This design was run with modified .lib files in place of the original ASAP7 PDK's. Gate delays, capacitances and power were changed (see the excerpt below), so these are not the results of the original ASAP7. The PDK's .lef, .gds and wire RC files are unchanged.

`config.mk`:
```
export PLATFORM = asap7
export DESIGN_NAME = idv_osc_scan_ctrl
export DESIGN_NICKNAME = d
export VERILOG_FILES = /design/src/rtl/idv_osc_scan_ctrl.sv
export SDC_FILE = /design/constraint.sdc
export NUM_CORES = 1
export LEC_CHECK = 0
export ABC_CLOCK_PERIOD_IN_PS = 409
export CAP_MARGIN = 20
export CORE_MARGIN = 1.2
export CORE_UTILIZATION = 50
export CORNER = TC
export CTS_BUF_LIST = BUFx2_ASAP7_75t_R
export CTS_CLUSTER_DIAMETER = 20
export CTS_CLUSTER_SIZE = 28
export DETAILED_ROUTE_END_ITERATION = 16
export DONT_BUFFER_PORTS = 1
export GPL_TIMING_DRIVEN = 0
export PLACE_DENSITY = 0.7
export SLEW_MARGIN = 20
export SYNTH_ARGS = -nofsm -noshare
export SYNTH_HDL_FRONTEND = slang
export SYNTH_SLANG_ARGS = --single-unit
export TC_NLDM_LIB_FILES = /design/modified/asap7sc7p5t_AO_RVT_TT_nldm_211120.lib /design/modified/asap7sc7p5t_INVBUF_RVT_TT_nldm_220122.lib /design/modified/asap7sc7p5t_OA_RVT_TT_nldm_211120.lib /design/modified/asap7sc7p5t_SIMPLE_RVT_TT_nldm_211120.lib /design/modified/asap7sc7p5t_SEQ_RVT_TT_nldm_220123.lib
```
`constraint.sdc`:
```
# times in ps, capacitances in fF
create_clock -name idvdebug_clki -period 409 [get_ports idvdebug_clki]
set_input_delay 40.9 -clock idvdebug_clki [delete_from_list [all_inputs] [get_ports idvdebug_clki]]
set_output_delay 40.9 -clock idvdebug_clki [all_outputs]
set_load 2 [all_outputs]
```
`src/rtl/idv_osc_scan_ctrl.sv`:
```
// Scan sequencer for the IDV ring-oscillator bank: wakes the bank, walks a one-hot
// enable over [osc_first, osc_last], and returns a rising-edge count per oscillator.
module idv_osc_scan_ctrl #(
    parameter int NUM_OSC  = 63,
    parameter int CNT_W    = 16,
    parameter int SETTLE_W = 8,
    parameter int WAKE_CYC = 4
) (
    input  logic                idvdebug_clki,
    input  logic                rst_b,
    input  logic                start,
    input  logic                abort,
    input  logic [5:0]          osc_first,
    input  logic [5:0]          osc_last,
    input  logic [SETTLE_W-1:0] settle_cycles,
    input  logic [CNT_W-1:0]    window_cycles,
    input  logic                hfbankl,
    output logic [NUM_OSC-1:0]  enosc,
    output logic                sleep_b,
    output logic                res_valid,
    input  logic                res_ready,
    output logic [5:0]          res_idx,
    output logic [CNT_W-1:0]    res_count,
    output logic                res_sat,
    output logic                busy,
    output logic                done,
    output logic                cfg_err
);

    localparam int TMR_A  = (CNT_W > SETTLE_W) ? CNT_W : SETTLE_W;
    localparam int WAKE_W = $clog2(WAKE_CYC + 1);
    localparam int TMR_W  = (TMR_A > WAKE_W) ? TMR_A : WAKE_W;
    localparam logic [6:0]       NUM_OSC_L = 7'(NUM_OSC);
    localparam logic [CNT_W-1:0] CNT_ONES  = '1;

    typedef enum logic [2:0] {
        S_IDLE,
        S_WAKE,
        S_SETTLE,
        S_MEASURE,
        S_REPORT,
        S_DONE
    } state_e;

    state_e               state_q, state_d;
    logic [1:0]           rst_sync_q;
    logic                 rst_n;
    logic                 hf_s1_q, hf_s2_q, hf_prev_q;
    logic                 hf_edge;
    logic [TMR_W-1:0]     tmr_q, tmr_d;
    logic [TMR_W-1:0]     settle_t, window_t;
    logic [5:0]           idx_q, idx_d;
    logic [5:0]           first_q, last_q;
    logic [SETTLE_W-1:0]  settle_q;
    logic [CNT_W-1:0]     window_q;
    logic [CNT_W-1:0]     cnt_q, cnt_d;
    logic                 sat_q, sat_d;
    logic [5:0]           res_idx_q, res_idx_d;
    logic [CNT_W-1:0]     res_count_q, res_count_d;
    logic                 res_sat_q, res_sat_d;
    logic                 cfg_err_q, cfg_err_d;
    logic                 cfg_load;
    logic                 cfg_bad;
    logic [NUM_OSC-1:0]   osc_oh;

    // Reset asserts asynchronously but releases on a clock edge.
    always_ff @(posedge idvdebug_clki or negedge rst_b) begin
        if (!rst_b) begin
            rst_sync_q <= 2'b00;
        end else begin
            rst_sync_q <= {rst_sync_q[0], 1'b1};
        end
    end
    assign rst_n = rst_sync_q[1];

    assign hf_edge  = hf_s2_q & ~hf_prev_q;
    assign cfg_bad  = (osc_first == 6'd0) || ({1'b0, osc_last} > NUM_OSC_L) ||
                      (osc_first > osc_last);
    assign settle_t = (settle_q == '0) ? TMR_W'(1) : TMR_W'(settle_q);
    assign window_t = (window_q == '0) ? TMR_W'(1) : TMR_W'(window_q);

    always_comb begin
        state_d     = state_q;
        tmr_d       = tmr_q;
        idx_d       = idx_q;
        cnt_d       = cnt_q;
        sat_d       = sat_q;
        res_idx_d   = res_idx_q;
        res_count_d = res_count_q;
        res_sat_d   = res_sat_q;
        cfg_err_d   = 1'b0;
        cfg_load    = 1'b0;

        if (abort) begin
            state_d = S_IDLE;
        end else begin
            case (state_q)
                S_IDLE: begin
                    if (start) begin
                        if (cfg_bad) begin
                            cfg_err_d = 1'b1;
                        end else begin
                            cfg_load = 1'b1;
                            tmr_d    = TMR_W'(WAKE_CYC);
                            state_d  = S_WAKE;
                        end
                    end
                end
                S_WAKE: begin
                    if (tmr_q <= TMR_W'(1)) begin
                        idx_d   = first_q;
                        tmr_d   = settle_t;
                        state_d = S_SETTLE;
                    end else begin
                        tmr_d = tmr_q - TMR_W'(1);
                    end
                end
                S_SETTLE: begin
                    if (tmr_q <= TMR_W'(1)) begin
                        tmr_d   = window_t;
                        cnt_d   = '0;
                        sat_d   = 1'b0;
                        state_d = S_MEASURE;
                    end else begin
                        tmr_d = tmr_q - TMR_W'(1);
                    end
                end
                S_MEASURE: begin
                    // Counter pins at all-ones; reaching it marks the result saturated.
                    if (hf_edge && (cnt_q != CNT_ONES)) begin
                        cnt_d = cnt_q + CNT_W'(1);
                    end
                    if (cnt_d == CNT_ONES) begin
                        sat_d = 1'b1;
                    end
                    if (tmr_q <= TMR_W'(1)) begin
                        res_idx_d   = idx_q;
                        res_count_d = cnt_d;
                        res_sat_d   = sat_d;
                        state_d     = S_REPORT;
                    end else begin
                        tmr_d = tmr_q - TMR_W'(1);
                    end
                end
                S_REPORT: begin
                    if (res_ready) begin
                        if (idx_q == last_q) begin
                            state_d = S_DONE;
                        end else begin
                            idx_d   = idx_q + 6'd1;
                            tmr_d   = settle_t;
                            state_d = S_SETTLE;
                        end
                    end
                end
                S_DONE: begin
                    state_d = S_IDLE;
                end
                default: begin
                    state_d = S_IDLE;
                end
            endcase
        end
    end

    always_ff @(posedge idvdebug_clki or negedge rst_n) begin
        if (!rst_n) begin
            state_q     <= S_IDLE;
            hf_s1_q     <= 1'b0;
            hf_s2_q     <= 1'b0;
            hf_prev_q   <= 1'b0;
            tmr_q       <= '0;
            idx_q       <= '0;
            first_q     <= '0;
            last_q      <= '0;
            settle_q    <= '0;
            window_q    <= '0;
            cnt_q       <= '0;
            sat_q       <= 1'b0;
            res_idx_q   <= '0;
            res_count_q <= '0;
            res_sat_q   <= 1'b0;
            cfg_err_q   <= 1'b0;
        end else begin
            state_q     <= state_d;
            hf_s1_q     <= hfbankl;
            hf_s2_q     <= hf_s1_q;
            hf_prev_q   <= hf_s2_q;
            tmr_q       <= tmr_d;
            idx_q       <= idx_d;
            cnt_q       <= cnt_d;
            sat_q       <= sat_d;
            res_idx_q   <= res_idx_d;
            res_count_q <= res_count_d;
            res_sat_q   <= res_sat_d;
            cfg_err_q   <= cfg_err_d;
            if (cfg_load) begin
                first_q  <= osc_first;
                last_q   <= osc_last;
                settle_q <= settle_cycles;
                window_q <= window_cycles;
            end
        end
    end

    // Outputs decode from the state register so reset drops them without a clock.
    assign osc_oh    = NUM_OSC'(1) << (idx_q - 6'd1);
    assign enosc     = ((state_q == S_SETTLE) || (state_q == S_MEASURE) ||
                        (state_q == S_REPORT)) ? osc_oh : '0;
    assign sleep_b   = (state_q == S_WAKE) || (state_q == S_SETTLE) ||
                       (state_q == S_MEASURE) || (state_q == S_REPORT);
    assign res_valid = (state_q == S_REPORT);
    assign busy      = (state_q != S_IDLE);
    assign done      = (state_q == S_DONE);
    assign cfg_err   = cfg_err_q;
    assign res_idx   = res_idx_q;
    assign res_count = res_count_q;
    assign res_sat   = res_sat_q;

endmodule
```
`asap7_excerpts/config.mk`:
```
# Some lines of asap7/config.mk
# The design's config.mk overrides what is set with ?=.
export DONT_USE_CELLS          = *x1p*_ASAP7* *xp*_ASAP7*
export DONT_USE_CELLS          += SDF* ICG*
export IO_PLACER_H             ?= M4
export IO_PLACER_V             ?= M5
export MIN_ROUTING_LAYER       ?= M2
export MIN_CLK_ROUTING_LAYER   ?= M4
export MAX_ROUTING_LAYER       ?= M7
```
`asap7_excerpts/tech.lef`:
```
# Some lines of asap7/lef/asap7_tech_1x_201209.lef
LAYER M2
  TYPE ROUTING ;
  DIRECTION HORIZONTAL ;
  WIDTH 0.018 ;
  PITCH 0.045 0.036 ;
END M2
LAYER M3
  TYPE ROUTING ;
  DIRECTION VERTICAL ;
  PITCH 0.036 ;
  WIDTH 0.018 ;
END M3
LAYER M4
  TYPE ROUTING ;
  DIRECTION HORIZONTAL ;
  PITCH 0.048 ;
  WIDTH 0.024 ;
END M4
LAYER M5
  TYPE ROUTING ;
  DIRECTION VERTICAL ;
  PITCH 0.048 ;
  WIDTH 0.024 ;
END M5
LAYER M6
  TYPE ROUTING ;
  DIRECTION HORIZONTAL ;
  PITCH 0.064 ;
  WIDTH 0.032 ;
END M6
LAYER M7
  TYPE ROUTING ;
  DIRECTION VERTICAL ;
  PITCH 0.064 ;
  WIDTH 0.032 ;
  TYPE ROUTING ;
  DIRECTION VERTICAL ;
END M7
# Some lines of asap7/lef/asap7sc7p5t_28_R_1x_220121a.lef
SITE asap7sc7p5t
  CLASS CORE ;
  SIZE 0.054 BY 0.270 ;
END asap7sc7p5t
```
`asap7_excerpts/setRC.tcl`:
```
# Some lines of asap7/setRC.tcl
# kohm/um and fF/um, for estimates until the routed wires are extracted.
set_layer_rc -layer M2 -resistance 4.62311E-02 -capacitance 1.84542E-01
set_layer_rc -layer M3 -resistance 3.63251E-02 -capacitance 1.53955E-01
set_layer_rc -layer M4 -resistance 2.03083E-02 -capacitance 1.89434E-01
set_layer_rc -layer M5 -resistance 1.93005E-02 -capacitance 1.71593E-01
set_layer_rc -layer M6 -resistance 1.18619E-02 -capacitance 1.76146E-01
set_layer_rc -layer M7 -resistance 1.25311E-02 -capacitance 1.47030E-01
set_wire_rc -signal -resistance 3.23151E-02 -capacitance 1.73323E-01
set_wire_rc -clock -resistance 5.13971E-02 -capacitance 1.44549E-01
```
`asap7_excerpts/modified/cells.lib`:
```
/* Modified .lib (not the original ASAP7 values) */
/* Excerpt of the modified library that the flow read. Cells: for some kinds of gate, the type with
   the most instances after synthesis of the first run. It also covers part of the worst setup path
   after layout of the first run. Some of that path's arcs have their delay table, with only the
   index points near the path's slews and loads. Where several tables fit an arc's edges, the
   slowest sets its delay; tables that set no delay on this path are left out. The other tables are
   samples, cut to their first index points. All files have the units and conditions of the first.
   Other cells, attributes and tables are omitted. */
/* /design/modified/asap7sc7p5t_AO_RVT_TT_nldm_211120.lib (modified) */
library (asap7sc7p5t_AO_RVT_TT_nldm_211120) {
  delay_model : table_lookup;
  capacitive_load_unit (1,ff);
  leakage_power_unit : "1pW";
  time_unit : "1ps";
  voltage_unit : "1V";
  input_threshold_pct_fall : 50;
  input_threshold_pct_rise : 50;
  nom_voltage : 0.7;
  output_threshold_pct_fall : 50;
  output_threshold_pct_rise : 50;
  slew_lower_threshold_pct_fall : 10;
  slew_lower_threshold_pct_rise : 10;
  slew_upper_threshold_pct_fall : 90;
  slew_upper_threshold_pct_rise : 90;
  lu_table_template (delay_template_7x7_x1) {
    variable_1 : input_net_transition;
    variable_2 : total_output_net_capacitance;
  }
  cell (AO21x1_ASAP7_75t_R) {
    area : 0.08748;
    leakage_power () {
      value : 134.68;
    }
    pin (Y) {
      direction : output;
      function : "(A1 * A2) + (B)";
    }
    pin (A1) {
      direction : input;
      capacitance : 0.622748;
      rise_capacitance : 0.622748;
      fall_capacitance : 0.613176;
    }
    pin (A2) {
      direction : input;
      capacitance : 0.638422;
      rise_capacitance : 0.638422;
      fall_capacitance : 0.637963;
    }
    pin (B) {
      direction : input;
      capacitance : 0.639225;
      rise_capacitance : 0.632251;
      fall_capacitance : 0.639225;
    }
  }
  cell (AOI21x1_ASAP7_75t_R) {
    area : 0.11664;
    pin (Y) {
      direction : output;
      function : "(!A1 * !B) + (!A2 * !B)";
      timing () {
        related_pin : "B";
        timing_sense : negative_unate;
        timing_type : combinational;
        when : "(A1 * !A2)";
        cell_rise (delay_template_7x7_x1) {
          index_1 ("10, 20");
          index_2 ("2.88, 5.76");
          values ( \
            "15.9212, 24.6687", \
            "18.384, 27.1601" \
          );
        }
      }
    }
    pin (A1) {
      direction : input;
      capacitance : 1.24602;
      rise_capacitance : 1.23069;
      fall_capacitance : 1.24602;
    }
    pin (A2) {
      direction : input;
      capacitance : 1.07888;
      rise_capacitance : 1.07888;
      fall_capacitance : 1.07796;
    }
    pin (B) {
      direction : input;
      capacitance : 1.27049;
      rise_capacitance : 1.27049;
      fall_capacitance : 1.26829;
    }
  }
}
/* /design/modified/asap7sc7p5t_INVBUF_RVT_TT_nldm_220122.lib (modified) */
library (asap7sc7p5t_INVBUF_RVT_TT_nldm_211120) {
  lu_table_template (delay_template_7x7_x1) {
    variable_1 : input_net_transition;
    variable_2 : total_output_net_capacitance;
  }
  cell (BUFx2_ASAP7_75t_R) {
    area : 0.0729;
    leakage_power () {
      value : 156.89;
    }
    pin (Y) {
      direction : output;
      function : "A";
    }
    pin (A) {
      direction : input;
      capacitance : 0.731962;
      rise_capacitance : 0.731962;
      fall_capacitance : 0.731895;
    }
  }
  cell (BUFx6f_ASAP7_75t_R) {
    area : 0.1458;
    pin (Y) {
      direction : output;
      function : "A";
      timing () {
        related_pin : "A";
        timing_sense : positive_unate;
        timing_type : combinational;
        cell_rise (delay_template_7x7_x1) {
          index_1 ("10, 20, 40");
          index_2 ("2.88, 5.76, 11.52");
          values ( \
            "17.4051, 19.9666, 24.4807", \
            "20.909, 23.4601, 27.9555", \
            "26.1929, 28.8221, 33.3669" \
          );
        }
      }
    }
    pin (A) {
      direction : input;
      capacitance : 1.64793;
      rise_capacitance : 1.64632;
      fall_capacitance : 1.64793;
    }
  }
  cell (INVx1_ASAP7_75t_R) {
    area : 0.04374;
    leakage_power () {
      value : 89.5279;
    }
    pin (Y) {
      direction : output;
      function : "!A";
      timing () {
        related_pin : "A";
        timing_sense : negative_unate;
        timing_type : combinational;
        cell_rise (delay_template_7x7_x1) {
          index_1 ("5, 10, 20");
          index_2 ("0.72, 1.44, 2.88");
          values ( \
            "7.80508, 11.1206, 17.6003", \
            "9.83028, 13.126, 19.5636", \
            "13.1003, 17.2535, 23.916" \
          );
        }
      }
    }
    pin (A) {
      direction : input;
      capacitance : 0.650924;
      rise_capacitance : 0.650924;
      fall_capacitance : 0.650629;
    }
  }
}
/* /design/modified/asap7sc7p5t_OA_RVT_TT_nldm_211120.lib (modified) */
library (asap7sc7p5t_OA_RVT_TT_nldm_211120) {
  lu_table_template (delay_template_7x7_x1) {
    variable_1 : input_net_transition;
    variable_2 : total_output_net_capacitance;
  }
  power_lut_template (power_template_7x7_x1) {
    variable_1 : input_transition_time;
    variable_2 : total_output_net_capacitance;
  }
  cell (OA21x2_ASAP7_75t_R) {
    area : 0.10206;
    leakage_power () {
      value : 284.515;
    }
    pin (Y) {
      direction : output;
      function : "(A1 * B) + (A2 * B)";
      timing () {
        related_pin : "A1";
        timing_sense : positive_unate;
        timing_type : combinational;
        cell_rise (delay_template_7x7_x1) {
          index_1 ("5, 10");
          index_2 ("1.44, 2.88, 5.76");
          values ( \
            "20.1935, 23.7242, 29.8523", \
            "21.6495, 25.1778, 31.2983" \
          );
        }
      }
      internal_power () {
        related_pin : "B";
        when : "(!A1 * A2)";
        rise_power (power_template_7x7_x1) {
          index_1 ("5, 10");
          index_2 ("1.44, 2.88");
          values ( \
            "0.120142, 0.125948", \
            "0.117581, 0.123212" \
          );
        }
      }
    }
    pin (A1) {
      direction : input;
      capacitance : 0.554684;
      rise_capacitance : 0.547145;
      fall_capacitance : 0.554684;
    }
    pin (A2) {
      direction : input;
      capacitance : 0.584891;
      rise_capacitance : 0.583924;
      fall_capacitance : 0.584891;
    }
    pin (B) {
      direction : input;
      capacitance : 0.572654;
      rise_capacitance : 0.572654;
      fall_capacitance : 0.565111;
    }
  }
}
/* /design/modified/asap7sc7p5t_SIMPLE_RVT_TT_nldm_211120.lib (modified) */
library (asap7sc7p5t_SIMPLE_RVT_TT_nldm_211120) {
  lu_table_template (delay_template_7x7_x1) {
    variable_1 : input_net_transition;
    variable_2 : total_output_net_capacitance;
  }
  power_lut_template (power_template_7x7_x1) {
    variable_1 : input_transition_time;
    variable_2 : total_output_net_capacitance;
  }
  cell (AND3x1_ASAP7_75t_R) {
    area : 0.08748;
    leakage_power () {
      value : 98.7448;
    }
    pin (Y) {
      direction : output;
      function : "(A * B * C)";
    }
    pin (A) {
      direction : input;
      capacitance : 0.572062;
      rise_capacitance : 0.571429;
      fall_capacitance : 0.572062;
    }
    pin (B) {
      direction : input;
      capacitance : 0.536425;
      rise_capacitance : 0.536425;
      fall_capacitance : 0.524868;
    }
    pin (C) {
      direction : input;
      capacitance : 0.535721;
      rise_capacitance : 0.535721;
      fall_capacitance : 0.523099;
    }
  }
  cell (AND4x1_ASAP7_75t_R) {
    area : 0.10206;
    pin (Y) {
      direction : output;
      function : "(A * B * C * D)";
      timing () {
        related_pin : "D";
        timing_sense : positive_unate;
        timing_type : combinational;
        cell_rise (delay_template_7x7_x1) {
          index_1 ("5, 10, 20");
          index_2 ("1.44, 2.88, 5.76");
          values ( \
            "28.6867, 34.6251, 45.0647", \
            "29.4584, 35.3922, 45.8349", \
            "30.7773, 36.7072, 47.1434" \
          );
        }
      }
    }
    pin (A) {
      direction : input;
      capacitance : 0.576781;
      rise_capacitance : 0.575659;
      fall_capacitance : 0.576781;
    }
    pin (B) {
      direction : input;
      capacitance : 0.535945;
      rise_capacitance : 0.535945;
      fall_capacitance : 0.524934;
    }
    pin (C) {
      direction : input;
      capacitance : 0.532825;
      rise_capacitance : 0.532825;
      fall_capacitance : 0.520007;
    }
    pin (D) {
      direction : input;
      capacitance : 0.550746;
      rise_capacitance : 0.550746;
      fall_capacitance : 0.538158;
    }
  }
  cell (MAJx2_ASAP7_75t_R) {
    area : 0.13122;
    leakage_power () {
      value : 336.256;
    }
    pin (Y) {
      direction : output;
      function : "(A * B) + (A * C) + (B * C)";
      timing () {
        related_pin : "A";
        timing_sense : positive_unate;
        timing_type : combinational;
        cell_rise (delay_template_7x7_x1) {
          index_1 ("5, 10, 20");
          index_2 ("1.44, 2.88, 5.76");
          values ( \
            "21.8065, 25.676, 32.2461", \
            "23.2909, 27.1527, 33.7225", \
            "26.5459, 30.3926, 36.9616" \
          );
        }
      }
    }
    pin (A) {
      direction : input;
      capacitance : 0.693237;
      rise_capacitance : 0.692815;
      fall_capacitance : 0.693237;
    }
    pin (B) {
      direction : input;
      capacitance : 1.30814;
      rise_capacitance : 1.29777;
      fall_capacitance : 1.30814;
    }
    pin (C) {
      direction : input;
      capacitance : 1.11245;
      rise_capacitance : 1.11245;
      fall_capacitance : 1.11149;
    }
  }
  cell (NAND2x1_ASAP7_75t_R) {
    area : 0.08748;
    leakage_power () {
      value : 146.889;
    }
    pin (Y) {
      direction : output;
      function : "(!A) + (!B)";
      timing () {
        related_pin : "A";
        timing_sense : negative_unate;
        timing_type : combinational;
        cell_rise (delay_template_7x7_x1) {
          index_1 ("5, 10");
          index_2 ("0.72, 1.44, 2.88");
          values ( \
            "11.8299, 15.2091, 21.8", \
            "13.7854, 17.2756, 23.8445" \
          );
        }
      }
      internal_power () {
        related_pin : "B";
        rise_power (power_template_7x7_x1) {
          index_1 ("5, 10, 20");
          index_2 ("0.72, 1.44, 2.88");
          values ( \
            "0.153177, 0.15927, 0.164205", \
            "0.147151, 0.151925, 0.157447", \
            "0.14119, 0.144822, 0.150324" \
          );
        }
      }
    }
    pin (A) {
      direction : input;
      capacitance : 1.02979;
      rise_capacitance : 1.02979;
      fall_capacitance : 0.99213;
    }
    pin (B) {
      direction : input;
      capacitance : 1.02994;
      rise_capacitance : 1.0284;
      fall_capacitance : 1.02994;
    }
  }
  cell (NOR2x1_ASAP7_75t_R) {
    area : 0.08748;
    leakage_power () {
      value : 146.892;
    }
    pin (Y) {
      direction : output;
      function : "(!A * !B)";
      timing () {
        related_pin : "A";
        timing_sense : negative_unate;
        timing_type : combinational;
        cell_rise (delay_template_7x7_x1) {
          index_1 ("5, 10");
          index_2 ("0.72, 1.44, 2.88");
          values ( \
            "8.54645, 11.13, 16.2197", \
            "9.93105, 12.535, 17.6512" \
          );
        }
      }
    }
    pin (A) {
      direction : input;
      capacitance : 1.28174;
      rise_capacitance : 1.23359;
      fall_capacitance : 1.28174;
    }
    pin (B) {
      direction : input;
      capacitance : 1.30199;
      rise_capacitance : 1.30199;
      fall_capacitance : 1.29883;
    }
  }
  cell (OR3x1_ASAP7_75t_R) {
    area : 0.08748;
    leakage_power () {
      value : 177.816;
    }
    pin (Y) {
      direction : output;
      function : "(A) + (B) + (C)";
      timing () {
        related_pin : "A";
        timing_sense : positive_unate;
        timing_type : combinational;
        cell_rise (delay_template_7x7_x1) {
          index_1 ("5, 10, 20");
          index_2 ("0.72, 1.44, 2.88");
          values ( \
            "12.5064, 15.3831, 20.8499", \
            "14.0816, 16.9528, 22.4282", \
            "16.7841, 19.6623, 25.1437" \
          );
        }
      }
    }
    pin (A) {
      direction : input;
      capacitance : 0.538273;
      rise_capacitance : 0.538273;
      fall_capacitance : 0.536365;
    }
    pin (B) {
      direction : input;
      capacitance : 0.503286;
      rise_capacitance : 0.492986;
      fall_capacitance : 0.503286;
    }
    pin (C) {
      direction : input;
      capacitance : 0.503547;
      rise_capacitance : 0.492285;
      fall_capacitance : 0.503547;
    }
  }
  cell (TIEHIx1_ASAP7_75t_R) {
    area : 0.04374;
    leakage_power () {
      value : 1.48185;
    }
    pin (H) {
      direction : output;
      function : "1";
    }
  }
  cell (XNOR2x2_ASAP7_75t_R) {
    area : 0.16038;
    leakage_power () {
      value : 480.17;
    }
    pin (Y) {
      direction : output;
      function : "(A * B) + (!A * !B)";
      timing () {
        related_pin : "B";
        timing_sense : negative_unate;
        timing_type : combinational;
        when : "!A";
        cell_fall (delay_template_7x7_x1) {
          index_1 ("10, 20");
          index_2 ("1.44, 2.88");
          values ( \
            "38.106, 41.98", \
            "40.9149, 44.8148" \
          );
        }
      }
    }
    pin (A) {
      direction : input;
      capacitance : 1.06992;
      rise_capacitance : 1.06523;
      fall_capacitance : 1.06992;
    }
    pin (B) {
      direction : input;
      capacitance : 1.03438;
      rise_capacitance : 1.03438;
      fall_capacitance : 0.919347;
    }
  }
}
/* /design/modified/asap7sc7p5t_SEQ_RVT_TT_nldm_220123.lib (modified) */
library (asap7sc7p5t_SEQ_RVT_TT_nldm_220123) {
  lu_table_template (delay_template_7x7) {
    variable_1 : input_net_transition;
    variable_2 : total_output_net_capacitance;
  }
  power_lut_template (passive_power_template_7x1) {
    variable_1 : input_transition_time;
  }
  cell (DFFASRHQNx1_ASAP7_75t_R) {
    area : 0.37908;
    leakage_power () {
      value : 331.838;
    }
    pin (QN) {
      direction : output;
      function : "IQN";
      timing () {
        related_pin : "CLK";
        timing_sense : non_unate;
        timing_type : rising_edge;
        cell_rise (delay_template_7x7) {
          index_1 ("40, 80, 160");
          index_2 ("1.44, 2.88");
          values ( \
            "62.4323, 70.3712", \
            "69.7816, 77.7206", \
            "79.7648, 87.7035" \
          );
        }
      }
    }
    pin (CLK) {
      direction : input;
      capacitance : 0.509189;
      rise_capacitance : 0.509189;
      fall_capacitance : 0.507206;
      internal_power () {
        when : "(!D * !RESETN * !SETN * !QN)";
        rise_power (passive_power_template_7x1) {
          index_1 ("5, 10");
          values ( \
            "0.173559, 0.17167" \
          );
        }
      }
    }
    pin (D) {
      direction : input;
      capacitance : 0.617847;
      rise_capacitance : 0.617847;
      fall_capacitance : 0.614631;
    }
    pin (RESETN) {
      direction : input;
      capacitance : 0.813769;
      rise_capacitance : 0.813769;
      fall_capacitance : 0.811056;
    }
    pin (SETN) {
      direction : input;
      capacitance : 1.1874;
      rise_capacitance : 1.18496;
      fall_capacitance : 1.1874;
    }
    ff (IQN,IQNN) {
      clear : "!SETN";
      clocked_on : "CLK";
      next_state : "!D";
      preset : "!RESETN";
    }
  }
}
```
(results with the modified .lib)
# --- Word-level counts from Yosys, hierarchy flattened ---
# Index checks and enable logic that the tools add are counted.
word_totals:
  reg_bits: 107
  wordCells: 108
op_classes:
  addsub: 4
  magnitude_cmp: 2
  n_eq_ne: 21
  shift: 1
  n_mux: 40
  bitwise: 3
  n_reduce_logical: 20
ops:
  columns: ["operator", "n"]
  rows:
  - ["16-bit two-way mux", 12]
  - ["16-bit one-hot mux with 5 select lines", 1]
  - ["63-bit two-way mux", 1]
  - ["1-bit by 6-bit left shift with 63-bit output, first input constant", 1]
  - ["16-bit one-hot mux with 2 select lines", 1]
  - ["3-bit two-way mux", 8]
  - ["6-bit two-way mux", 3]
  - ["16-bit by 1-bit adder with 16-bit output, second input constant", 1]
  - ["16-bit == test, second input constant", 1]
  - ["16-bit by 1-bit less-or-equal comparator with 1-bit output, second input constant", 1]
  - ["16-bit zero test", 1]
  - ["16-bit != test, second input constant", 1]
  - ["16-bit by 1-bit subtractor with 16-bit output, second input constant", 1]
  - ["3-bit != test, second input constant", 5]
  - ["3-bit one-hot mux with 5 select lines", 1]
  - ["2-bit != test, second input constant", 6]
  - ["6-bit one-hot mux with 2 select lines", 1]
  - ["1-bit two-way mux", 10]
  - ["8-bit zero test", 1]
  - ["8-bit two-way mux", 1]
  - ["7-bit AND reduction", 1]
  - ["6-bit by 1-bit adder with 6-bit output, second input constant", 1]
  - ["3-bit by 2-bit == test with 1-bit output, second input constant", 2]
  - ["3-bit == test, second input constant", 2]
  - ["19 further kinds", 27]

# --- Longest topological paths before layout ---
# Gate-level depths: netlist of the first run.
logic_depth:
  depth_word: 9
  mapped_depth: 10

# --- Worst setup path after synthesis of the first run ---
# Ideal clock, no wire load.
synth_timing:
  path_kind: "register to register"
  from: "reg cnt_q[1]"
  to: "reg res_sat_q (netlist: res_sat)"
  setup_ps: 23.8
  arrival_ps: 354.4
  required_ps: 385.2
  slack_ps: 30.7
  path_stages_with_launch: 8
  path_buffers: 0
  path_cell_list: "DFFASRHQNx1 -> OR4x1 -> OR5x1 -> OR3x1 -> OR3x2 -> XNOR2x1 -> OR5x1 -> AOI22x1"
synth_between:
  elab_chain_len: 7
synth_rtl:
  columns: ["item", "line", "rtl"]
  rows:
  - ["start, declared", "56", "logic [CNT_W-1:0] cnt_q, cnt_d;"]
  - ["start signal, assigned", "191", "cnt_q <= cnt_d;"]
  - ["parallel branches: the longest is 2 deep, another holds 16-bit by 1-bit adder with 16-bit output", null, null]
  - ["16-bit two-way mux *", "130", "if (hf_edge && (cnt_q != CNT_ONES)) begin"]
  - ["16-bit two-way mux *", "97", "case (state_q)"]
  - ["16-bit two-way mux *", "94", "if (abort) begin"]
  - ["16-bit == test *", "133", "if (cnt_d == CNT_ONES) begin"]
  - ["1-bit two-way mux *", "133", null]
  - ["end signal, assigned", "195", "res_sat_q <= res_sat_d;"]
  - ["end, declared", "60", "logic res_sat_q, res_sat_d;"]
# Every way passes the cells marked *. The select of a mux whose other input is x is not followed.
# A chain may end at the register's enable or synchronous reset.

# --- Worst setup path in the final report of the first run ---
layout_timing:
  from: "reg idx_q[3]"
  to: "out enosc[30]"
layout_between:
  elab_chain_len: 3
layout_rtl:
  columns: ["item", "line", "rtl"]
  rows:
  - ["start, declared", "52", "logic [5:0] idx_q, idx_d;"]
  - ["start signal, assigned", "190", "idx_q <= idx_d;"]
  - ["6-bit by 1-bit subtractor with 6-bit output", "207", "assign osc_oh = NUM_OSC'(1) << (idx_q - 6'd1);"]
  - ["1-bit by 6-bit left shift with 63-bit output", "207", null]
  - ["63-bit two-way mux", "209", "(state_q == S_REPORT)) ? osc_oh : '0;"]
  - ["end, declared", "18", "output logic [NUM_OSC-1:0] enosc,"]
# No other way between the ends.

# --- The excerpt's cells in the synthesized netlist of the first run ---
synth_cells_by_type:
  columns: ["cell", "n", "total_area_um2"]
  rows:
  - ["DFFASRHQNx1", 107, 40.562]
  - ["INVx1", 76, 3.324]
  - ["OA21x2", 67, 6.838]
  - ["NAND2x1", 61, 5.336]
  - ["AND3x1", 52, 4.549]
  - ["AND4x1", 51, 5.205]
  - ["BUFx2", 39, 2.843]
  - ["AO21x1", 38, 3.324]
  - ["OR3x1", 23, 2.012]
  - ["NOR2x1", 14, 1.225]
  - ["XNOR2x2", 8, 1.283]
  - ["AOI21x1", 6, 0.700]
  - ["MAJx2", 1, 0.131]
  - ["TIEHIx1", 1, 0.044]
  - ["types not in the excerpt (23)", 146, 18.502]
  - ["total", 690, 95.878]

# --- Cell delays on the worst setup path of the routed design of the first run ---
# Loads are pin plus wire capacitance. Wire resistance can move a delay away from a plain table lookup.
layout_launch:
  path_kind: "register to output"
  launch_clock_arrival_ps: 84.2
layout_arcs:
  columns: ["cell", "arc", "edge_in_out", "input_wire_delay_ps", "input_transition_ps", "output_load_fF", "cell_delay_ps", "out_arrival_ps"]
  rows:
  - ["DFFASRHQNx1", "CLK to QN", "rise to rise", 0.0, 57.1, 2.58, 71.8, 156.0]
  - ["BUFx6f", "A to Y", "rise to rise", 0.2, 34.4, 1.64, 23.6, 179.7]
  - ["AND4x1", "D to Y", "rise to rise", 0.1, 8.1, 1.59, 29.7, 209.6]
  - ["AND2x2", "B to Y", "rise to rise", 0.1, 19.1, 1.69, 20.7, 230.4]
  - ["XNOR2x2", "B to Y", "rise to fall", 0.1, 11.7, 2.51, 41.4, 271.9]
  - ["AOI21x1", "B to Y", "fall to rise", 0.1, 17.4, 5.16, 24.1, 296.1]
  - ["BUFx3", "A to Y", "rise to rise", 1.3, 44.2, 3.23, 31.0, 328.5]
  - ["AND4x1", "D to Y", "rise to rise", 0.2, 15.8, 2.36, 33.9, 362.5]
layout_path_end:
  arrival_ps: 362.8
  required_ps: 368.1
  slack_ps: 5.3

(results with the modified .lib)
==> results of run 1 <==
[layer usage]
layer  track usage, %  vias to the layer above
M1                  -                     2934
M2               23.4                     4392
M3               21.4                      634
M4               2.40                      101
M5               2.91                        0
M6                  0                        0
M7                  0                        -
[worst min-delay path by stage]
| stage | from | end | slack [ps] | cells after the start |
|---|---|---|---|---|
| 3_5_place_dp | rst_b | rst_sync_q[1]$_DFF_PN0_ | 21 | 0 |
| 3_3_place_gp | rst_b | rst_sync_q[1]$_DFF_PN0_ | 21 | 0 |
| 2_1_floorplan | rst_b | rst_sync_q[0]$_DFF_PN0_ | 21 | 0 |
| 5_1_grt | abort | state_q[0]$_DFFE_PN0P_ | 0.9 | 4 |
| 6_report | abort | state_q[0]$_DFFE_PN0P_ | 8 | 4 |
| 4_1_cts | window_cycles[12] | window_q[12]$_DFFE_PN0P_ | 0.2 | 4 |
[power by group]
group / internal (mW) / switching, mW / leakage [nW] / total [mW]
Sequential: 0.301 / 0.132 / 21.0 / 0.433
Combinational: 0.351 / 0.466 / 92.5 / 0.817
Clock: 0.0236 / 0.120 / 2.05 / 0.144
Total: 0.675 / 0.718 / 116 / 1.39
[synthesized netlist by cell type, drive strengths merged]
cell / count / area, µm²
AND4: 51 / 5.21
AO22: 2 / 0.262
BUF: 43 / 3.22
NOR3: 4 / 0.642
AND2: 22 / 1.92
AO21: 38 / 3.32
INV: 76 / 3.32
DFFASRHQN: 107 / 40.6
MAJ: 1 / 0.131
OA211: 12 / 1.40
AOI211: 2 / 0.350
OA21: 67 / 6.84
OA22: 7 / 1.02
OA221: 2 / 0.467
AO31: 1 / 0.233
OR4: 10 / 1.02
OA222: 8 / 1.40
AND5: 5 / 0.583
AOI21: 6 / 0.700
OAI21: 12 / 1.40
NOR2: 14 / 1.22
OR5: 6 / 0.700
OR3: 24 / 2.11
NAND2: 62 / 5.48
OR2: 9 / 0.787
AOI22: 3 / 0.437
XNOR2: 10 / 1.63
TIEHI: 1 / 0.0437
OAI22: 24 / 3.50
AND3: 52 / 4.55
XOR2: 8 / 1.28
AO32: 1 / 0.117
[logic make-up (layout without fill, tap and decap cells)]
family | count (synthesis) | count (layout) | share of synthesized area [%]
AND/OR/NAND/NOR | 259 | 259 | 25.3
flip-flops | 107 | 107 | 42.3
other | 1 | 108 | 0.0456
adder cells (fa/ha/maj) | 1 | 1 | 0.137
buffers and inverters | 119 | 312 | 6.83
AO/OA/AOI/OAI | 185 | 185 | 22.4
XOR/XNOR | 18 | 18 | 3.04
[stage by stage]
| step | utilization, % | TNS (ps) | hold slack, ps |
|---|---|---|---|
| 6_report | 64.2 | 0 | 7.54 |
| 5_1_grt | 64.2 | -159 | 0.930 |
| 4_1_cts | 63.0 | 0 | 0.204 |
| 3_5_place_dp | 56.2 | 0 | 21.3 |
| 3_3_place_gp | 55.7 | -8129 | 21.3 |
| 2_1_floorplan | - | 0 | 21.2 |
[state kept, by name, summed over array words and instances (netlist names)]
| name | flops |
|---|---|
| res_count | 16 |
| res_sat | 1 |
| hf_prev_q | 1 |
| first_q | 6 |
| hf_s1_q | 1 |
| settle_q | 8 |
| idx_q | 6 |
| cfg_err | 1 |
| rst_sync_q | 2 |
| window_q | 16 |
| cnt_q | 16 |
| res_idx | 6 |
| last_q | 6 |
| hf_s2_q | 1 |
| sat_q | 1 |
| tmr_q | 16 |
| state_q | 3 |
[layout make-up]
class / instances / area (µm²)
clock buffers: 9 / 0.656
well taps: 100 / 2.92
tie cells: 108 / 4.72
fillers: 927 / 66.6
plain buffers: 42 / 3.32
clock inverters: 7 / 1.04
repair buffers: 178 / 13.9
inverters: 76 / 3.37
flip-flops and latches: 107 / 40.6
multi-input cells: 463 / 48.9
[timing repair]
item                       4_1_cts  5_1_grt
hold endpoints to repair        46       25
setup buffers                    8        5
pin swaps                        1        0
resized for setup                9        0
setup endpoints to repair       65       32
hold buffers                   136       25
gates cloned                     1        0
[worst register-to-register path: stages (launching register included)]
cell and delay [ps]:
DFFASRHQNx1 84, OR4x1 56, OR4x1 49, OAI21x1 36, XNOR2x2 50, OR4x1 36, OR5x1 56, AOI22x1 14
==> summary.md, run 1 <==
| Metric | Value |
|---|---|
| Slowest CP cell | DFFASRHQNx1 |
| Largest net degree at the start of global routing | 32 |
| WL per Instance | 2.16 µm |
| Worst R2R Setup Slack | 7 ps |
| M2 wire length | 835 µm |
| Top Ports | 133 |
| Post-DP Area | 104 µm² |
| Hold Crit Class | in -> reg |
| Worst EP required | 368 ps |
| DRT Pass-1 Iters | 4 |
| Register area share after synthesis | 42.3% |
| CP Capture Point | enosc[30] |
| Top Family by Delay on Critical Path | simple AND/OR/NAND/NOR gates |
| Clock Sinks | 107 |
| Slew @ Worst Pin | 105 ps |
| Routed wire length | 2350 µm |
| Detail Placement HPWL | 1620 µm |
| R2R depth | 7 |
| Place WS | 5.30 ps |
| Clock Latency Late Sink | 88 ps |
| Syn Inst Count | 690 |
| Antenna Cells | 0 |
| Finished Layout Cells | 1090 |
| Worst R2R End | res_sat$_DFFE_PN0P_ |
| Die area | 264 µm² |
| 1st-iter DRT viols | 231 |
| M4 WL | 235 µm |
| Setup crit end kind | output pin |
| Commonest non-fill, non-tap cell in the layout | BUFx2 |
| Number of global-route vias before repair | 7155 |
| Max-Cap Viols | 0 |
| Most frequent cells in the layout | 205 x BUFx2, 108 x TIEHIx1, 107 x DFFASRHQNx1 |
| Drt via density | 7.40 |
| Placed cell count | 900 |
| Core area | 186 µm² |
| H-tree depth | 3 |
| Leakage | 116 nW |
| Stages on the worst setup path | 7 |
| Die Y | 16.2 µm |
| Worst slew margin | 67.3% |
| GRT overflow | 0 |
| Total CTS buffers | 9 |
| Outcome | finished, final reports clean |
| Routed M3 length | 1180 µm |
| Total track usage | 10.3% |
| Hold Violations, Final | 0 |
| Crit path from | idx_q[3]$_DFFE_PN0P_ |
| Post-route minimum period | 404 ps |
| Highest clock rate | 2480 MHz |
| Clock Skews | 11.8 ps |
| Worst setup SP type | register |
| First-pass GRT wire length | 3580 µm |
| CP peak stage delay | 72 ps |
| Average size of a mapped cell | 0.139 µm² |
| CTS tree | done |
| Final Max Tran Viols | 0 |
| Via count | 8061 |
| Crit path DAT | 363 ps |
| Synth Register Bits | 107 |
| Row count | 50 |
| CP bufs+invs | 2 |
| Reg2reg start | cnt_q[9]$_DFFE_PN0P_ |
| Area delta synth->final | 24.5% |
| Yosys warns | 1 |
| VDD IR max | 3.82 mV |
| CP dominant cell by count | AND4x1 |
| Initial Util | 51.6% |
| PD cells | 11700 nW/µm² |
| Root Buffer | BUFx2 |
| Final number of setup-violating endpoints | 0 |
| Port-buffer cells | 0 |
| Gpl congestion | 0.591 |
| Critical path, cell by cell | BUFx6f -> AND4x1 -> AND2x2 -> XNOR2x2 -> AOI21x1 -> BUFx3 -> AND4x1 |
| Cell area after layout | 119 µm² |
| # nets final | 1027 |
| Final worst-path cycle share | 98.7% |
| Top Layer Used | M5 |
| Unique masters post-synth | 37 |
| ANT nets after route | 0 |
| Die span in x | 16.2 µm |
| Clk buf depth | 2 |
| DRC errors left | 0 |
| Share of layout cells above drive strength 1 | 39.0% |
| Clock Pin Slew Worst Setup and Hold Paths | 63 ps |
| Post-Syn Area | 95.9 µm² |
| RSZ-0062 raised after global routing | true |
| Kind of critical path | reg -> out |
| CP Max Fanout | 6 |
| Setup slack after layout | 5.27 ps |
| Pwr Total | 1.39 mW |
(Power assumes the default switching activity.)
==> run 2: changes to the inputs <==
--- a/config.mk
+++ b/config.mk
@@ -5,7 +5,7 @@
 export SDC_FILE = /design/constraint.sdc
 export NUM_CORES = 1
 export LEC_CHECK = 0
-export ABC_CLOCK_PERIOD_IN_PS = 409
+export ABC_CLOCK_PERIOD_IN_PS = 425
 export CAP_MARGIN = 20
 export CORE_MARGIN = 1.2
 export CORE_UTILIZATION = 50
@@ -16,7 +16,7 @@
 export DETAILED_ROUTE_END_ITERATION = 16
 export DONT_BUFFER_PORTS = 1
 export GPL_TIMING_DRIVEN = 0
-export PLACE_DENSITY = 0.7
+export PLACE_DENSITY = 0.68
 export SLEW_MARGIN = 20
 export SYNTH_ARGS = -nofsm -noshare
 export SYNTH_HDL_FRONTEND = slang
==> constraint.sdc (replaced) <==
# times in ps, capacitances in fF
create_clock -name idvdebug_clki -period 425 [get_ports idvdebug_clki]
set_input_delay 42.5 -clock idvdebug_clki [delete_from_list [all_inputs] [get_ports idvdebug_clki]]
set_output_delay 42.5 -clock idvdebug_clki [all_outputs]
set_load 2 [all_outputs]
(results with the modified .lib)
==> run 2 against run 1 <==
  * Clock power shrank 5%
  * Clock-buffer cell count stayed put
  * Sequential power decreased by 2%
  * First-iteration DRC count increased by 1.3%
  * Sequential cell count did not move
  * Critical endpoint is now res_sat$_DFFE_PN0P_
  * Largest power group unchanged
==> summary.md, run 2 (synthesis results as in run 1) <==
| Metric | Value |
|---|---|
| Outcome | finished, final reports clean |
| Core area | 186 µm² (unchanged) |
| DRT Pass-1 Iters | 4 (unchanged) |
| Depth of the worst hold-timing path | 4 (unchanged) |
| DRC errors left | 0 (unchanged) |
| H-tree depth | 3 (unchanged) |
| Final Max Tran Viols | 0 (unchanged) |
| Port-buffer cells | 0 (unchanged) |
| GRT overflow | 0 (unchanged) |
| Reg area | 40.6 µm² (unchanged) |
| Leakage | 115 nW (-0.29%) |
| Hold Crit Class | in -> reg |
| Share of layout cells above drive strength 1 | 38.6% (-0.37 points) |
| Post-route minimum period | 416 ps |
| Commonest non-fill, non-tap cell in the layout | BUFx2 |
| Multi-input gate area | 48.9 µm² (unchanged) |
| Crit path from | cnt_q[0]$_DFFE_PN0P_ |
| Clk buf depth | 2 (unchanged) |
| Clock Sinks | 107 (unchanged) |
| Worst R2R End | res_sat$_DFFE_PN0P_ |
| # nets final | 1021 (-0.58%) |
| Kind of critical path | reg -> reg |
| Final worst-path cycle share | 97.8% |
| Clock Skews | 11.2 ps (-0.569 ps) |
| Setup crit end kind | register |
| Largest net degree at the start of global routing | 41 (+28%) |
| Clock Pin Slew Worst Setup and Hold Paths | 64 ps (about the same) |
| Cell area after layout | 119 µm² (-0.46%) |
| 1st-iter DRT viols | 234 (+1.3%) |
| Reg2reg start | cnt_q[0]$_DFFE_PN0P_ |
| Row count | 50 (unchanged) |
| Routed wire length | 2340 µm (-0.51%) |
| Finished Layout Cells | 1084 (-0.55%) |
| Total negative slack | 0 ps (unchanged) |
| Antenna Cells | 0 (unchanged) |
| Detail Placement HPWL | 1640 µm (+1.5%) |
| Initial Util | 51.6% (unchanged) |
| Most frequent cells in the layout | 197 x BUFx2, 108 x TIEHIx1, 107 x DFFASRHQNx1 |
| PD cells | 11300 nW/µm² (-2.9%) |
| Worst R2R Setup Slack | 9 ps (+2 ps) |
| Worst slew margin | 67.9% (+0.55 points) |
| R2R depth | 7 (unchanged) |
| First-pass GRT wire length | 3580 µm (+0.14%) |
| M2 usage | 22.6% (-0.78 points) |
| Root Buffer | BUFx2 |
| Max-Cap Viols | 0 (unchanged) |
| ANT nets after route | 0 (unchanged) |
| Grt M3 use | 22.0% (+0.55 points) |
| Total track usage | 10.3% (+0.016 points) |
| VDD IR max | 3.03 mV (-21%) |
| Hold_sp | osc_last[3] |
| Die area | 264 µm² (unchanged) |
| Final number of setup-violating endpoints | 0 (unchanged) |
| Number of global-route vias before repair | 7185 (+0.42%) |
| Hold-critical path endpoint | last_q[3]$_DFFE_PN0P_ |
| CP Max Fanout | 7 (+1) |
| Total CTS buffers | 9 (unchanged) |
| Via count | 7972 (-1.1%) |
| Crit path DAT | 480 ps (+117 ps) |
| Pwr Total | 1.35 mW (-3.4%) |
| RSZ-0062 raised after global routing | true |
| WL per Instance | 2.16 µm (about the same) |
| Area delta synth->final | 23.9% |
| Hold Violations, Final | 0 (unchanged) |
| Die span in x | 16.2 µm (unchanged) |
| Drt via density | 7.35 (-0.56%) |
| Hold slack final | 6.97 ps (-0.574 ps) |
| Slew @ Worst Pin | 103 ps (-1.75 ps) |
| Worst EP required | 489 ps (+121 ps) |
| Die Y | 16.2 µm (unchanged) |
| Clock Latency Late Sink | 87 ps (about the same) |
| Placed cell count | 899 (-0.11%) |
| GRT busiest layer | M2 |
| Worst setup SP type | register |
| GR Util M4 | 2.71% (+0.31 points) |
| Highest clock rate | 2410 MHz |
| Gpl congestion | 0.594 (+0.54%) |
| CTS tree | done |
| Top Ports | 133 (unchanged) |
| Filler cells | 981 (+5.8%) |
| Post-DP Area | 104 µm² (about the same) |
==> run 2: what timing repair did <==
item,4_1_cts,5_1_grt
endpoints found under the hold margin,46,26
setup buffers,5,11
setup endpoints to repair,59,33
gates cloned,0,1
hold buffers,126,26
resized for setup,4,5
pin swaps,1,3
==> run 2: power breakdown <==
group | internal, mW | total [mW] | switching, mW
Clock | 0.0222 | 0.137 | 0.114
Sequential | 0.290 | 0.423 | 0.134
Combinational | 0.341 | 0.786 | 0.445
==> run 2: metal layers <==
metal | part of all wire (%) | wire (µm) | up-vias
M1 | - | - | 2923
M2 | 36 | 839 | 4396
M3 | 51 | 1190 | 550
M4 | 9.1 | 213 | 103
M5 | 4.1 | 96 | 0
M6 | 0 | 0 | 0
M7 | 0 | 0 | -
==> run 2: metrics by stage <==
stage          utilization (%)  setup slack, ps
2_1_floorplan                -             17.0
3_3_place_gp              55.7            -68.5
3_5_place_dp              56.2             19.8
4_1_cts                   62.2             3.63
5_1_grt                   63.9            -1.57
6_report                  63.9             9.48
==> run 2: final cells by class <==
| cell class | count | area share [%] |
|---|---|---|
| multi-input combinational | 463 | 41.2 |
| clock buffer | 9 | 0.552 |
| timing repair buffer | 171 | 11.3 |
| tie | 108 | 3.98 |
| inverter | 76 | 2.84 |
| clock inverter | 7 | 0.700 |
| tap | 100 | 2.45 |
| buffer | 43 | 2.86 |
| sequential | 107 | 34.1 |
==> run 2: worst max-delay path: stages (launching register included) <==
cell         delay [ps]
DFFASRHQNx1          94
OR4x1                45
OR5x1                60
OR3x1                44
OR3x2                46
XNOR2x1              30
OR5x1                58
AOI22x1              14
==> run 2: how the worst max path moves through the flow <==
stage / end / slack, ps
final: res_sat$_DFFE_PN0P_ / 9
after global routing: enosc[29] / -2
after CTS: enosc[29] / 4
after detailed placement: res_sat$_DFFE_PN0P_ / 20
after global placement: last_q[5]$_DFFE_PN0P_ / -68
after floorplan: cfg_err$_DFF_PN0_ / 17
==> run 3: changes to the inputs <==
--- a/config.mk
+++ b/config.mk
@@ -16,6 +16,7 @@
 export DETAILED_ROUTE_END_ITERATION = 16
 export DONT_BUFFER_PORTS = 1
 export GPL_TIMING_DRIVEN = 0
+export HOLD_SLACK_MARGIN = 15.0
 export PLACE_DENSITY = 0.68
 export SLEW_MARGIN = 20
 export SYNTH_ARGS = -nofsm -noshare
(results with the modified .lib)
==> run 3 against run 2 <==
  * First-iteration DRC count down 11%
  * Clock-buffer cell count unchanged
  * Clock power about the same
  * Sequential share of layout area down 0.35 points
  * Largest cell class unchanged
  * Global-route usage up 0.20 points
  * Setup slack better by 0.33 ps
  * Final area up 1.0%
  * Critical path depth unchanged
  * Largest power group unchanged
==> summary.md, run 3 (synthesis results as in run 1) <==
| Metric | Value |
|---|---|
| Die Y | 16.2 µm (unchanged) |
| RSZ-0062 raised after global routing | true |
| DRT Pass-1 Iters | 4 (unchanged) |
| Clock Sinks | 107 (unchanged) |
| Largest net degree at the start of global routing | 41 (unchanged) |
| GRT overflow | 0 (unchanged) |
| Cell area after layout | 120 µm² (+1.0%) |
| Total negative slack | 0 ps (unchanged) |
| Crit path from | cnt_q[0]$_DFFE_PN0P_ |
| Outcome | finished, final reports clean |
| Pwr Total | 1.35 mW (+0.16%) |
| R2R depth | 7 (unchanged) |
| Utilization after layout | 64.6% (+0.67 points) |
| Critical path, cell by cell | OR4x1 -> OR5x1 -> OR3x1 -> OR3x2 -> XNOR2x1 -> OR5x1 -> AOI22x1 |
| Worst slew margin | 67.2% (-0.62 points) |
| Hold Crit Class | in -> reg |
| M4 WL | 214 µm (+0.47%) |
| Final Max Tran Viols | 0 (unchanged) |
| 1st-iter DRT viols | 209 (-11%) |
| Leakage | 117 nW (+1.2%) |
| Total track usage | 10.5% (+0.20 points) |
| Most frequent cells in the layout | 214 x BUFx2, 108 x TIEHIx1, 107 x DFFASRHQNx1 |
| Routed M3 length | 1200 µm (+0.84%) |
| Worst EP required | 490 ps (about the same) |
| Clock Pin Slew Worst Setup and Hold Paths | 61 ps (-2 ps) |
| Area delta synth->final | 25.2% |
| Crit path DAT | 480 ps (about the same) |
| Slew @ Worst Pin | 105 ps (+1.99 ps) |
| Total CTS buffers | 9 (unchanged) |
| Gpl congestion | 0.594 (unchanged) |
| Reg2reg start | cnt_q[0]$_DFFE_PN0P_ |
| CP dominant cell by count | OR5x1 |
| Clock Latency Late Sink | 87 ps (about the same) |
| WL per Instance | 2.13 µm (-1.2%) |
| Row count | 50 (unchanged) |
| Slowest CP cell | DFFASRHQNx1 |
| Drt via density | 7.26 (-1.2%) |
| First-pass GRT wire length | 3660 µm (+2.1%) |
| DRC errors left | 0 (unchanged) |
| Clk buf depth | 2 (unchanged) |
| Setup crit end kind | register |
| Hold Violations, Final | 0 (unchanged) |
| CTS tree | done |
| Initial Util | 51.6% (unchanged) |
| VDD IR max | 3.03 mV (+0.24%) |
| H-tree depth | 3 (unchanged) |
| Max-Cap Viols | 0 (unchanged) |
| Highest clock rate | 2410 MHz (about the same) |
| Kind of critical path | reg -> reg |
| CP peak stage delay | 93 ps (about the same) |
| # nets final | 1038 (+1.7%) |
| Share of layout cells above drive strength 1 | 39.7% (+1.0 points) |
| Final number of setup-violating endpoints | 0 (unchanged) |
| Die span in x | 16.2 µm (unchanged) |
| Top Ports | 133 (unchanged) |
| Port-buffer cells | 0 (unchanged) |
| Post-route minimum period | 415 ps (-0.328 ps) |
| Detail Placement HPWL | 1640 µm (unchanged) |
| Core area | 186 µm² (unchanged) |
| Setup slack after layout | 9.81 ps (+0.328 ps) |
| Place WS | 19.8 ps (unchanged) |
| Clock Skews | 10.8 ps (-0.426 ps) |
| Root Buffer | BUFx2 |
| PD cells | 11200 nW/µm² (-0.88%) |
| Antenna Cells | 0 (unchanged) |
| Final worst-path cycle share | 97.7% (about the same) |
| Worst setup SP type | register |
| Routed wire length | 2350 µm (+0.30%) |
| Number of global-route vias before repair | 7316 (+1.8%) |
| CP Max Fanout | 7 (unchanged) |
| Die area | 264 µm² (unchanged) |
| Hold_sp | abort |
| Depth of the worst hold-timing path | 4 (unchanged) |
| ANT nets after route | 0 (unchanged) |
| Commonest non-fill, non-tap cell in the layout | BUFx2 |
| Via count | 7998 (+0.33%) |
| Post-DP Area | 104 µm² (unchanged) |
| M2 wire length | 846 µm (+0.83%) |
run 3: routing by layer:
| layer | track usage (%) | part of all wire [%] | vias to the layer above |
|---|---|---|---|
| M1 | - | - | 2956 |
| M2 | 23.2 | 36 | 4410 |
| M3 | 22.5 | 51 | 540 |
| M7 | 0 | 0 | - |
| M4 | 2.65 | 9.1 | 92 |
| M5 | 2.68 | 3.6 | 0 |
| M6 | 0 | 0 | 0 |
run 3: stage by stage:
stage | cells | hold slack [ps]
6_report | 1101 | 21.4
3_3_place_gp | 897 | 22.9
3_5_place_dp | 899 | 22.9
4_1_cts | 1086 | 18.2
2_1_floorplan | 797 | 22.8
5_1_grt | 1101 | 15.4
run 3: final timing paths:
check                                     endpoint  slack (ps)
setup / recovery               res_sat$_DFFE_PN0P_          10
hold reg to reg                  hf_s2_q$_DFF_PN0_          35
min in group asynchronous  rst_sync_q[1]$_DFF_PN0_          26
setup reg to reg               res_sat$_DFFE_PN0P_          10
hold / removal                idx_q[4]$_DFFE_PN0P_          21
max in group asynchronous     tmr_q[4]$_DFFE_PN0P_         248
run 3: final cells by class:
type                    count  area (µm²)
clock inverters             7       0.831
inverters                  76        3.37
multi-input cells         463        48.9
fillers                   981        65.9
well taps                 100        2.92
flip-flops and latches    107        40.6
repair buffers            188        14.7
tie cells                 108        4.72
plain buffers              43        3.40
clock buffers               9       0.656
run 3: where the power goes:
part	leakage, nW	switching, mW	total (mW)	internal (mW)
Clock	1.98	0.114	0.136	0.0221
Combinational	93.6	0.446	0.789	0.343
Sequential	21.0	0.134	0.424	0.290
run 3: repair_timing:
item                                   CTS  global route
pin swaps                                1             3
hold buffers                           166             3
setup endpoints to repair               59            30
gates resized for setup                  4             5
setup buffers                            5            11
cloned                                   0             1
endpoints found under the hold margin   52             3
run 3: worst max-delay path, delay by kind of cell, from the launching register on:
kind             cells  cell delay, ps
flip-flops           1              93
XOR/XNOR             1              30
AO/OA/AOI/OAI        1              14
AND/OR/NAND/NOR      5             252
